### config.mk
export PLATFORM = ihp-sg13g2
export DESIGN_NAME = ps2_key_decoder
export DESIGN_NICKNAME = d
export VERILOG_FILES = /design/src/rtl/ps2_key_decoder.sv
export SDC_FILE = /design/constraint.sdc
export NUM_CORES = 1
export LEC_CHECK = 0
export ABC_AREA = 1
export BUFFER_PORTS_ARGS = -buffer_cell sg13g2_buf_2
export CORE_UTILIZATION = 59
export DETAILED_ROUTE_END_ITERATION = 10
export PLACE_DENSITY = 0.86
export SLEW_MARGIN = 25
export SYNTH_ARGS = -nofsm -noshare
export SYNTH_HDL_FRONTEND = slang
export SYNTH_SLANG_ARGS = --single-unit
### constraint.sdc
create_clock -name clk -period 2.4 [get_ports clk]
set_clock_uncertainty 0.05 [all_clocks]
set_input_delay 0.12 -clock clk [delete_from_list [all_inputs] [get_ports clk]]
set_output_delay 0.12 -clock clk [all_outputs]
set_load 0.1 [all_outputs]
### src/rtl/ps2_key_decoder.sv
// PS/2 keyboard receiver: synchronizes the connector pins, deserializes 11-bit
// device-to-host frames and folds E0/F0 prefixes into flag bits on key_event.
module ps2_key_decoder #(
    parameter int unsigned TIMEOUT_CYCLES = 100000
) (
    input  logic        clk,
    input  logic        rstn,
    input  logic        ps2_clk,
    input  logic        ps2_data,
    output logic [10:0] key_event,
    output logic        frame_err
);
    localparam int unsigned CNT_W = $clog2(TIMEOUT_CYCLES + 1);
    localparam int unsigned BIT_W = 4;
    localparam int unsigned SHIFT_W = 10;

    localparam logic [7:0]       CODE_EXT = 8'hE0;
    localparam logic [7:0]       CODE_BRK = 8'hF0;
    localparam logic [BIT_W-1:0] LAST_BIT = BIT_W'(10);
    localparam logic [CNT_W-1:0] IDLE_MAX = CNT_W'(TIMEOUT_CYCLES);

    logic               clk_s1;
    logic               clk_s2;
    logic               clk_d;
    logic               data_s1;
    logic               data_s2;
    logic               fall_tick;

    logic [BIT_W-1:0]   bit_cnt;
    logic [SHIFT_W-1:0] shift;
    logic [CNT_W-1:0]   idle_cnt;
    logic               ext;
    logic               brk;

    logic [10:0]        frame_c;
    logic [7:0]         code_c;
    logic               frame_ok_c;
    logic               start_ignored_c;

    // Pin synchronizers; all ones at reset so no false falling edge follows.
    always_ff @(posedge clk) begin
        if (!rstn) begin
            clk_s1  <= 1'b1;
            clk_s2  <= 1'b1;
            clk_d   <= 1'b1;
            data_s1 <= 1'b1;
            data_s2 <= 1'b1;
        end else begin
            clk_s1  <= ps2_clk;
            clk_s2  <= clk_s1;
            clk_d   <= clk_s2;
            data_s1 <= ps2_data;
            data_s2 <= data_s1;
        end
    end

    assign fall_tick = ~clk_s2 & clk_d;

    // Complete frame as seen on the stop-bit tick: stop bit is still on the pin.
    always_comb begin
        frame_c         = {data_s2, shift};
        code_c          = frame_c[8:1];
        frame_ok_c      = ~frame_c[0] & frame_c[10] & (^frame_c[9:1]);
        start_ignored_c = (bit_cnt == '0) & data_s2;
    end

    always_ff @(posedge clk) begin
        if (!rstn) begin
            bit_cnt   <= '0;
            shift     <= '0;
            idle_cnt  <= '0;
            ext       <= 1'b0;
            brk       <= 1'b0;
            key_event <= '0;
            frame_err <= 1'b0;
        end else begin
            key_event[10] <= 1'b0;
            frame_err     <= 1'b0;

            if (fall_tick) begin
                idle_cnt <= '0;
                if (!start_ignored_c) begin
                    if (bit_cnt == LAST_BIT) begin
                        bit_cnt <= '0;
                        if (!frame_ok_c) begin
                            frame_err <= 1'b1;
                            ext       <= 1'b0;
                            brk       <= 1'b0;
                        end else if (code_c == CODE_EXT) begin
                            ext <= 1'b1;
                        end else if (code_c == CODE_BRK) begin
                            brk <= 1'b1;
                        end else begin
                            key_event <= {1'b1, ext, brk, code_c};
                            ext       <= 1'b0;
                            brk       <= 1'b0;
                        end
                    end else begin
                        shift   <= {data_s2, shift[SHIFT_W-1:1]};
                        bit_cnt <= bit_cnt + BIT_W'(1);
                    end
                end
            end else if (bit_cnt != '0) begin
                // A stalled partial frame is dropped silently, prefixes included.
                if (idle_cnt == IDLE_MAX) begin
                    bit_cnt  <= '0;
                    idle_cnt <= '0;
                    ext      <= 1'b0;
                    brk      <= 1'b0;
                end else begin
                    idle_cnt <= idle_cnt + CNT_W'(1);
                end
            end
        end
    end

endmodule

==> metrics.md, run 1 <==
| Metric | Value |
|---|---|
| Result of the run | finished, final reports clean |
| Leading cell type in the layout, fill and taps excluded | sg13g2_inv_1 |
| Clk pwr share | 0.216 |
| Fraction of the yosys area taken by sequential cells | 0.5551 |
| Worst R2R Setup Slack | 600 ps |
| Highest achievable clock rate | 555.1 MHz |
| H-tree lvl count | 3 |
| Top cells by area in the synthesized netlist | sg13g2_dfrbpq_1, sg13g2_nand2_1, sg13g2_inv_1, sg13g2_nor2_1, sg13g2_a21oi_1 |
| FP Rows | 22 |
| Synthesis warning total | 1 |
| Number of distinct library cells after synthesis | 27 |
| Number of cells on the worst reg-to-reg path | 15 |
| Unrepaired setup endpoints after global routing | false |
| Clk root buf | sg13g2_buf_4 |
| Startpoint of the worst register-to-register path | shift[6]$_SDFFE_PN0P_ |
| Lkg Pwr | 147.7 nW |
| Diodes inserted | 0 |
| Switch Pwr | 0.2084 mW |
| Hold/Removal Path Class | input pin to register |
| Number of setup violations in the final report | 0 |
| Share of cells above drive strength 1 | 0.09214 |
| Sum of net half-perimeters after detailed placement | 4798 µm |
| Initial cell density of the core | 0.6176 |
| Tcrit/Tclk final | 0.7506 |
| Worst setup path category | register to register |
| DIE AREA | ~0.015 mm² |
| Drt drc | 0 |
| Max-Slew Margin vs Limit | 0.8895 |
| Critical R2R Capture | key_event[0]$_SDFFE_PN0P_ |
| Layout net count | between 300 and 400 |
| Setup Total Neg Slack | 0 ps |
| Measured slew at the worst slew-check pin | 277.1 ps |
| Final Max Tran Viols | 0 |
| Number of max-capacitance violations reported | 0 |
| Cell internal pwr | between 1 and 1.5 mW |
| Port Buffer Count | 15 |
| Wire length on Metal2 | 3251 µm |
| Final Critical Period | 1801 ps |
| Resized cells post-CTS | 0 |
| Post-route design area | 0.005089 mm² |
| Post-route non-filler standard cell count | ~370 |
| Share of Yosys cell area claimed by the top area cell type | 0.5551 |
| Tapcell Cnt | 0 |
| Clock Tree Buf Depth | 2 |
| Sink count of the clock tree | 50 |
| Post-synth top flop | sg13g2_dfrbpq_1 |
| Total Routed Length | 6104 µm |
| Drt pass-1 iters | 4 |
| Insertion delay of the later-clocked pin in the worst-skew pair | 230 ps |
| Synth Cell Area | 0.004413 mm² |
| Setup crit end kind | register |
| Clock transition at path regs | around 50 ps |
| Overall overflow remaining after global route | 0 |
| Seq cells post-synth | 50 |
| Count of fill cells added during filler insertion | 348 |
| Total placed cells including tap cells | roughly 350 |
| Maximum number of pins on one net before global-route repair | 9 |
| Area of the core | 0.007145 mm² |
| TritonCTS clock tree | done |
| Pins over their fanout limit | 0 |
| Routability cong. | 0.4678 |
| Total I/O pin count | 16 |
| Worst setup SP type | register |
| Global-route wire length before repair | between 10000 and 15000 µm |
| Worst path arrival time | approximately 1900 ps |
| Crit path max fanout | 8 |
| Start point of the critical path | shift[6]$_SDFFE_PN0P_ |
| Areal power density over the cells | approximately 290 mW/mm² |
| Number of antenna-violating nets in the routed design | 0 |
| Switching share of power | 0.1400 |
| Area delta synth->final | 15.34% |
| Placed instance area | 0.004893 mm² |
| Detailed-route wire length per cell | 16.54 µm |
| Number of DRC markers after the initial detailed-route iteration | 84 |
| Metal3 layer wire length in the routed design | 2729 µm |
| Avg Synthesized Cell Area | 15.32 µm² |
| Synthesized instance count | 288 |
| Highest-count cells in the layout ignoring fill and taps | sg13g2_inv_1, sg13g2_dfrbpq_1, sg13g2_tiehi |
| Largest area contributor in the synthesized netlist | sg13g2_dfrbpq_1 |
| Initial antenna violation count | 0 |
| Required time at the worst-slack endpoint | around 2500 ps |
| Via count | 1942 |
| Share of power burned in registers | 0.755 |
| WL Metal4 | 123 µm |
| Via count of the first global-routing pass | 1951 |
| Die Wd | 121.5 µm |
| Comb power frac | 0.029 |
| Total GRT Usage | 0.06284 |
| Crit path capture | key_event[0]$_SDFFE_PN0P_ |
| Worst vdd rail ir drop | about 4700 µV |
| Height of the die | 121.5 µm |
| Number of CTS-inserted buffers | 9 |
| Final Hold Violating Endpoints | 0 |
| Vias per inst | 5.263 |
-- kinds of logic (layout without fill, tap and decap cells) --
logic type      Yosys count  count (layout)  synth area share
simple gates            129             129            0.2488
buf+inv                  55              87           0.07525
flops                    50              50            0.5551
compound gates           46              46           0.09621
xor+xnor                  7               7           0.02303
other cells               1              50          0.001645
-- power by group through the flow --
| stage | registers, mW | logic (mW) | clock network [mW] |
|---|---|---|---|
| after detailed placement | 1.14 | 0.0391 | 0 |
| after global placement | 1.14 | 0.0381 | 0 |
| after floorplan | 1.14 | 0.0308 | 0 |
| after global routing | 1.12 | 0.0490 | 0.364 |
| after CTS | 1.12 | 0.0412 | 0.333 |
| final | 1.12 | 0.0426 | 0.322 |
-- worst max-delay path, cell delays in order (launching register included) --
cell,delay (ps)
sg13g2_dfrbpq_1,210
sg13g2_inv_1,80
sg13g2_nand2_1,80
sg13g2_nand2_1,40
sg13g2_nand2_1,60
sg13g2_nand2_1,40
sg13g2_nand2_1,60
sg13g2_nand2_1,40
sg13g2_nand2_1,50
sg13g2_nand2_1,60
sg13g2_nand2_1,100
sg13g2_nor2_1,220
sg13g2_buf_1,210
sg13g2_buf_1,200
sg13g2_o21ai_1,90
sg13g2_a21oi_1,80
-- timing repair --
action,CTS,global route
setup buffers,0,0
hold buffers,2,0
hold endpoints to repair,2,0
-- metal layers --
| layer | track usage | up-vias | share of wire |
|---|---|---|---|
| Metal3 | 0.1004 | 26 | 0.45 |
| Metal5 | 0 | - | 0 |
| Metal2 | 0.1577 | 837 | 0.53 |
| Metal1 | - | 1079 | - |
| Metal4 | 0 | 0 | 0.020 |
-- per-stage QoR --
step	util	power [mW]	hold slack, ps	setup WS, ps
CTS	0.7123	1.498	55.40	616.8
finish	0.7123	1.489	51.23	598.7
floorplan	-	1.170	166.8	1128
detailed placement	0.6849	1.179	206.8	645.5
global route	0.7123	1.536	48.76	375.5
global placement	0.6849	1.178	206.2	739.8
-- cells in the mapped netlist (4+ instances only) --
cell	count
sg13g2_a21oi_1	24
sg13g2_buf_1	5
sg13g2_dfrbpq_1	50
sg13g2_inv_1	45
sg13g2_nand2_1	35
sg13g2_nand2b_1	5
sg13g2_nand3_1	10
sg13g2_nand4_1	9
sg13g2_nor2_1	33
sg13g2_nor3_1	18
sg13g2_nor4_1	4
sg13g2_o21ai_1	20
sg13g2_xnor2_1	7
-- flip-flops by register name, indices dropped and copies added, names as in the netlist --
signal and flops:
key_event 11, brk 1, data_s1 1, idle_cnt 17, clk_s2 1, clk_d 1, shift 10, clk_s1 1
data_s2 1, frame_err 1, bit_cnt 4, ext 1
-- area by class of cell --
class                      instances  area (µm²)  area share
multi-input combinational        182        1624      0.3191
tie                               50       362.9     0.07130
timing repair buffer              25       226.8     0.04456
clock inverter                     6       32.66    0.006417
inverter                          47       263.1     0.05169
sequential                        50        2449      0.4813
clock buffer                       9       130.6     0.02567
-- worst min-delay path by stage --
stage                  startpoint                     to  slack, ps  depth (start not counted)
2_1_floorplan             ps2_clk      clk_s1$_SDFF_PN1_        170                          1
3_3_place_gp    clk_s1$_SDFF_PN1_      clk_s2$_SDFF_PN1_        210                          1
3_5_place_dp   data_s1$_SDFF_PN1_     data_s2$_SDFF_PN1_        210                          1
4_1_cts                      rstn  shift[6]$_SDFFE_PN0P_         60                          3
5_1_grt                      rstn  shift[6]$_SDFFE_PN0P_         50                          3
6_report                     rstn  shift[6]$_SDFFE_PN0P_         50                          3
No activity file was read; power rests on OpenSTA's default activity.
==> inputs of run 2 (changes only) <==
- clock period: 2.4 -> 1.85 ns (I/O delays scaled with it)
==> run 2 against run 1 <==
Global-route usage up 0.54 points. Setup slack worse by 340 ps. Sequential cell count is the same. Non-clock buffer count increased by 2. Sequential power grew 30%. Cell area grew 0.57%. Die area stayed put. Critical path depth shrank 4. Largest power group unchanged. Register-to-register slack got worse by 340 ps. Combinational power is 35% higher. Via count up 1.5%.
==> metrics.md, run 2 (same netlist as run 1, synthesis figures left out) <==
| Metric | Value |
|---|---|
| Tcrit/Tclk final | 0.8580 |
| Via count of the first global-routing pass | 2016 |
| Hold path endpoint | data_s2$_SDFF_PN1_ |
| Largest registers ranked by flip-flop count | idle_cnt: 17 flops, key_event: 11 flops, shift: 10 flops |
| DIE AREA | 0.01476 mm² |
| WL Metal4 | 238 µm |
| Clk root buf | sg13g2_buf_4 |
| Worst path arrival time | 1640 ps |
| Layout net count | 371 |
| Crit path max fanout | 7 |
| Routability cong. | 0.4656 |
| Number of antenna-violating nets in the routed design | 0 |
| Unrepaired setup endpoints after global routing | false |
| Flip-flop count of the largest register, all copies and words added | 17 |
| FP Rows | 22 |
| Setup Total Neg Slack | 0 ps |
| Sink count of the clock tree | 50 |
| Metal3 layer wire length in the routed design | 2698 µm |
| Detailed-route wire length per cell | 17.77 µm |
| Area of the core | 0.007145 mm² |
| Leading cell type in the layout, fill and taps excluded | sg13g2_inv_1 |
| Die Wd | 121.5 µm |
| Max-Slew Margin vs Limit | 0.8876 |
| Worst vdd rail ir drop | 3904 µV |
| H-tree lvl count | 3 |
| Critical path's slowest cell | sg13g2_nand3_1 |
| Final core occ | 0.7164 |
| Global-route wire length before repair | 11220 µm |
| Design Power | 1.934 mW |
| Tapcell Cnt | 0 |
| Setup crit end kind | register |
| Final Max Tran Viols | 0 |
| Height of the die | around 120 µm |
| Maximum number of pins on one net before global-route repair | 9 |
| Top delay family on crit path | simple AND/OR/NAND/NOR gates |
| Cell depth of the worst hold path | 1 |
| Total I/O pin count | 16 |
| TritonCTS clock tree | done |
| CP cell instances | nor2_2, nand3_1, inv_1, nand2_1, nand2_1, inv_1, a21oi_1, nor2_1, nand3_1, nand2_1, nor2b_1 |
| Vias per inst | 5.313 |
| Initial cell density of the core | 0.6176 |
| Final Hold Violating Endpoints | 0 |
| Highest achievable clock rate | 630.0 MHz |
| Register with the highest flop count | idle_cnt |
| Areal power density over the cells | 377.9 mW/mm² |
| Critical R2R Capture | brk$_SDFFE_PN0P_ |
| Post-route design area | between 0.005 and 0.006 mm² |
| Area delta synth->final | 16.00% |
| Lkg Pwr | 145.2 nW |
| Total GRT Usage | 0.06826 |
| Number of CTS-inserted buffers | 9 |
| Diodes inserted | 0 |
| Number of max-capacitance violations reported | 0 |
| Wire length on Metal2 | 3655 µm |
| Required time at the worst-slack endpoint | 1900 ps |
| Delay of the slowest cell on the worst path | 250 ps |
| Hold/Removal Path Class | register to register |
| Drt drc | 0 |
| Launch instance of the worst min-delay path | data_s1$_SDFF_PN1_ |
| Highest-count cells in the layout ignoring fill and taps | sg13g2_inv_1, sg13g2_dfrbpq_1, sg13g2_tiehi |
| Placed instance area | a little under 0.005 mm² |
| Drt pass-1 iters | 4 |
| Worst path most repeated cell | sg13g2_nand2_1 |
| Clock transition at path regs | 50 ps |
| Overall overflow remaining after global route | 0 |
| Sum of net half-perimeters after detailed placement | between 5000 and 6000 µm |
| Port Buffer Count | 15 |
| Via count | 1971 |
| Share of cells above drive strength 1 | 0.09704 |
| Pins over their fanout limit | 0 |
| Number of setup violations in the final report | 0 |
| Initial antenna violation count | 0 |
| Startpoint of the worst register-to-register path | bit_cnt[0]$_SDFFE_PN0P_ |
| Total Routed Length | about 6600 µm |
| Number of cells on the worst reg-to-reg path | 11 |
| Worst setup path category | register to register |
| Result of the run | finished, final reports clean |
| Insertion delay of the later-clocked pin in the worst-skew pair | 230 ps |
| Worst setup SP type | register |
| Worst R2R Setup Slack | 260 ps |
| CP Buf/Inv Count | 2 |
| Clock Tree Buf Depth | 2 |
| Final Critical Period | 1587 ps |
| Measured slew at the worst slew-check pin | about 280 ps |
| Number of DRC markers after the initial detailed-route iteration | 110 |
run 2: changes by cell type in the layout (fill, tap and decap cells not counted), sizes merged:
cell,change
buf,+1
dlygate4sd3,+1
run 2: worst max path at each step:
stage / from / to / slack [ps] / cells past startpoint
2_1_floorplan: bit_cnt[3]$_SDFFE_PN0P_ / idle_cnt[16]$_SDFFE_PP0P_ / 580 / 13
3_3_place_gp: shift[6]$_SDFFE_PN0P_ / key_event[2]$_SDFFE_PN0P_ / 340 / 14
3_5_place_dp: shift[6]$_SDFFE_PN0P_ / key_event[3]$_SDFFE_PN0P_ / 200 / 14
4_1_cts: shift[6]$_SDFFE_PN0P_ / key_event[3]$_SDFFE_PN0P_ / 180 / 14
5_1_grt: bit_cnt[0]$_SDFFE_PN0P_ / brk$_SDFFE_PN0P_ / 60 / 11
6_report: bit_cnt[0]$_SDFFE_PN0P_ / brk$_SDFFE_PN0P_ / 260 / 11
run 2: area by class of cell:
type	instances	area [µm²]
Multi-Input combinational cell	182	1628
Clock inverter	6	32.66
Sequential cell	50	2449
Timing Repair Buffer	27	252.2
Tie cell	50	362.9
Fill cell	348	2027
Clock buffer	9	130.6
Inverter	47	263.1
run 2: worst reg2reg max path, delay by kind of cell, from the launching register on:
kind | cells | stage delay [ps]
compound gates | 1 | 170
buf+inv | 2 | 160
flops | 1 | 210
simple gates | 8 | 870
run 2: through the flow:
step | hold WS, ps | setup slack, ps | std cells
2_1_floorplan | 139.3 | 578.2 | 337
3_3_place_gp | 203.7 | 342.4 | 353
3_5_place_dp | 211.4 | 200.4 | 353
4_1_cts | 227.2 | 180.8 | 371
5_1_grt | 241.1 | 58.33 | 371
6_report | 223.6 | 262.7 | 371
run 2: power by group:
group | internal [mW] | switching, mW
combinational | 0.0170 | 0.0402
sequential | 1.46 | 0.00317
clock | 0.189 | 0.229
run 2: what timing repair did:
action,CTS,global route
hold endpoints to repair,3,0
hold buffers,3,0
setup endpoints to repair,0,1
gates resized for setup,0,1
setup buffers,0,0
run 2: routing by layer:
metal   global-route usage  vias to the layer above  part of all wire
Metal1                   -                     1082                 -
Metal2              0.1803                      839              0.55
Metal3              0.1021                       50              0.41
Metal4                   0                        0             0.036
Metal5                   0                        -                 0
==> inputs of run 3 (changes only) <==
- BUFFER_PORTS_ARGS: -buffer_cell sg13g2_buf_2 -> -buffer_cell sg13g2_buf_4
==> run 3 against run 2 <==
Worst hold slack worse by 4.9 ps. Global-route usage hardly changed. Count of clock-buffer cells in the layout unchanged. Highest routed layer unchanged. Critical endpoint is now key_event[1]$_SDFFE_PN0P_. Via count is 0.66% lower. Non-clock buffer count increased by 1. Routed wire length shrank 0.20%. Setup slack lost 81 ps.
==> metrics.md, run 3 (same netlist as run 1, synthesis figures left out) <==
| Metric | Value |
|---|---|
| Layout net count | ~370 |
| Routability cong. | 0.4713 |
| Initial antenna violation count | 0 |
| Clk pwr share | 0.219 |
| Clock Tree Buf Depth | 2 |
| Clock transition at path regs | 50 ps |
| TritonCTS clock tree | done |
| Flip-flop count of the largest register, all copies and words added | 17 |
| Maximum number of pins on one net before global-route repair | 9 |
| Insertion delay of the later-clocked pin in the worst-skew pair | 230 ps |
| Clk root buf | sg13g2_buf_4 |
| Global-route track usage on Metal3 | 0.1054 |
| Largest registers ranked by flip-flop count | idle_cnt: 17 flops, key_event: 11 flops, shift: 10 flops |
| Cell internal pwr | 1.664 mW |
| Die Wd | 121.5 µm |
| Metal2 demand-to-capacity share in global routing | 0.1771 |
| Number of setup violations in the final report | 0 |
| Height of the die | 121.5 µm |
| Via count of the first global-routing pass | roughly 2000 |
| Via count | 1958 |
| Diodes inserted | 0 |
| Max-Slew Margin vs Limit | 0.8755 |
| Post-route non-filler standard cell count | 372 |
| Highest achievable clock rate | 599.3 MHz |
| Crit path max fanout | 8 |
| Pins over their fanout limit | 0 |
| Share of power burned in registers | 0.751 |
| Worst path most repeated cell | sg13g2_nand2_1 |
| Result of the run | finished, final reports clean |
| Number of antenna-violating nets in the routed design | 0 |
| Total Routed Length | around 6600 µm |
| Areal power density over the cells | 372.8 mW/mm² |
| Number of cells on the worst reg-to-reg path | 14 |
| Switch Pwr | 0.2790 mW |
| Lkg Pwr | 145.0 nW |
| H-tree lvl count | 3 |
| Number of max-capacitance violations reported | 0 |
| Total I/O pin count | 16 |
| Total GRT Usage | 0.06847 |
| Area of the core | about 0.0071 mm² |
| Worst setup SP type | register |
| Vias per inst | 5.263 |
| Post-route worst hold slack | 218.8 ps |
| Measured slew at the worst slew-check pin | between 300 and 400 ps |
| DIE AREA | approximately 0.015 mm² |
| Number of DRC markers after the initial detailed-route iteration | 75 |
| Tapcell Cnt | 0 |
| Unrepaired setup endpoints after global routing | false |
| Share of cells above drive strength 1 | 0.09409 |
| Drt drc | 0 |
| Sum of net half-perimeters after detailed placement | 5130 µm |
| Initial cell density of the core | 0.6176 |
| Register with the highest flop count | idle_cnt |
| Final Hold Violating Endpoints | 0 |
| Area delta synth->final | 18.13% |
| Tcrit/Tclk final | 0.9020 |
| Number of CTS-inserted buffers | 9 |
| Required time at the worst-slack endpoint | 1900 ps |
| Hold/Removal Path Class | register to register |
| Switching share of power | 0.1436 |
| FP Rows | 22 |
| Drt pass-1 iters | 4 |
| Setup Total Neg Slack | 0 ps |
| Worst path arrival time | 1720 ps |
| Setup crit end kind | register |
| Delay of the slowest cell on the worst path | around 270 ps |
| Resized cells post-CTS | 0 |
| Final Critical Period | around 1700 ps |
| Highest-count cells in the layout ignoring fill and taps | sg13g2_inv_1, sg13g2_dfrbpq_1, sg13g2_tiehi |
| Comb power frac | 0.031 |
| GR Layer Usage Metal4 | 0 |
| Global-route wire length before repair | 11190 µm |
| Worst R2R Setup Slack | approximately 180 ps |
| Gr busiest metal | Metal2 |
| Final Max Tran Viols | 0 |
| Worst vdd rail ir drop | 2931 µV |
| Cell depth of the worst hold path | 1 |
| Overall overflow remaining after global route | 0 |
| CP cell instances | inv_1, nand2_1, nand2_1, nand2_1, nand2_1, nand2_1, nand2_1, nand2_1, nand2_1, nand2_1, nor2_1, buf_1, o21ai_1, a21oi_1 |
| Worst setup path category | register to register |
| Critical path's slowest cell | sg13g2_nor2_1 |
| Leading cell type in the layout, fill and taps excluded | sg13g2_inv_1 |
| Port Buffer Count | 15 |
| Total placed cells including tap cells | 353 |
| Detailed-route wire length per cell | 17.69 µm |
| Sink count of the clock tree | 50 |
run 3: cell types whose count changed in the layout (fill, tap and decap cells not counted), sizes merged:
cell,change
dlygate4sd3,+1
run 3: path summary, 6_finish.rpt:
check                         from                   endpoint
max          shift[5]$_SDFFE_PN0P_  key_event[1]$_SDFFE_PN0P_
min              clk_s1$_SDFF_PN1_          clk_s2$_SDFF_PN1_
max reg2reg  shift[5]$_SDFFE_PN0P_  key_event[1]$_SDFFE_PN0P_
min reg2reg      clk_s1$_SDFF_PN1_          clk_s2$_SDFF_PN1_
run 3: per-layer routing:
layer   vias to the layer above  wire length [µm]  part of all wire
Metal2                      846              3716              0.56
Metal4                        0               130             0.020
Metal1                     1080                 -                 -
Metal3                       32              2732              0.42
Metal5                        -                 0                 0
run 3: area by class of cell:
cell class              count  area, µm²
inverters                  47      263.1
fillers                   333       1932
repair buffers             28      350.2
multi-input cells         182       1624
clock buffers               9      130.6
flip-flops and latches     50       2449
clock inverters             6      32.66
tie cells                  50      362.9
run 3: worst max-delay path: cells and delay by family (launching register included):
family          cells  cell delay [ps]
simple gates       10              830
buf+inv             2              290
flops               1              210
compound gates      2              170
run 3: through the flow:
stage                 util  area, µm²  total power [mW]  setup WS (ps)
floorplan                -       4768             1.518          578.2
global placement    0.6976       4984             1.530          333.3
detailed placement  0.6976       4984             1.531          221.9
CTS                 0.7296       5213             1.950          205.0
global route        0.7296       5213             2.003          13.11
finish              0.7296       5213             1.943          181.3
run 3: what timing repair did:
item,4_1_cts,5_1_grt
setup buffers,0,0
hold buffers,4,0
endpoints found under the hold margin,6,0
run 3: power groups by stage:
stage / Clock (mW) / Sequential [mW] / Combinational, mW
global route: 0.478 / 1.46 / 0.0682
detailed placement: 0 / 1.48 / 0.0520
floorplan: 0 / 1.48 / 0.0400
CTS: 0.434 / 1.46 / 0.0573
global placement: 0 / 1.48 / 0.0509
finish: 0.425 / 1.46 / 0.0596
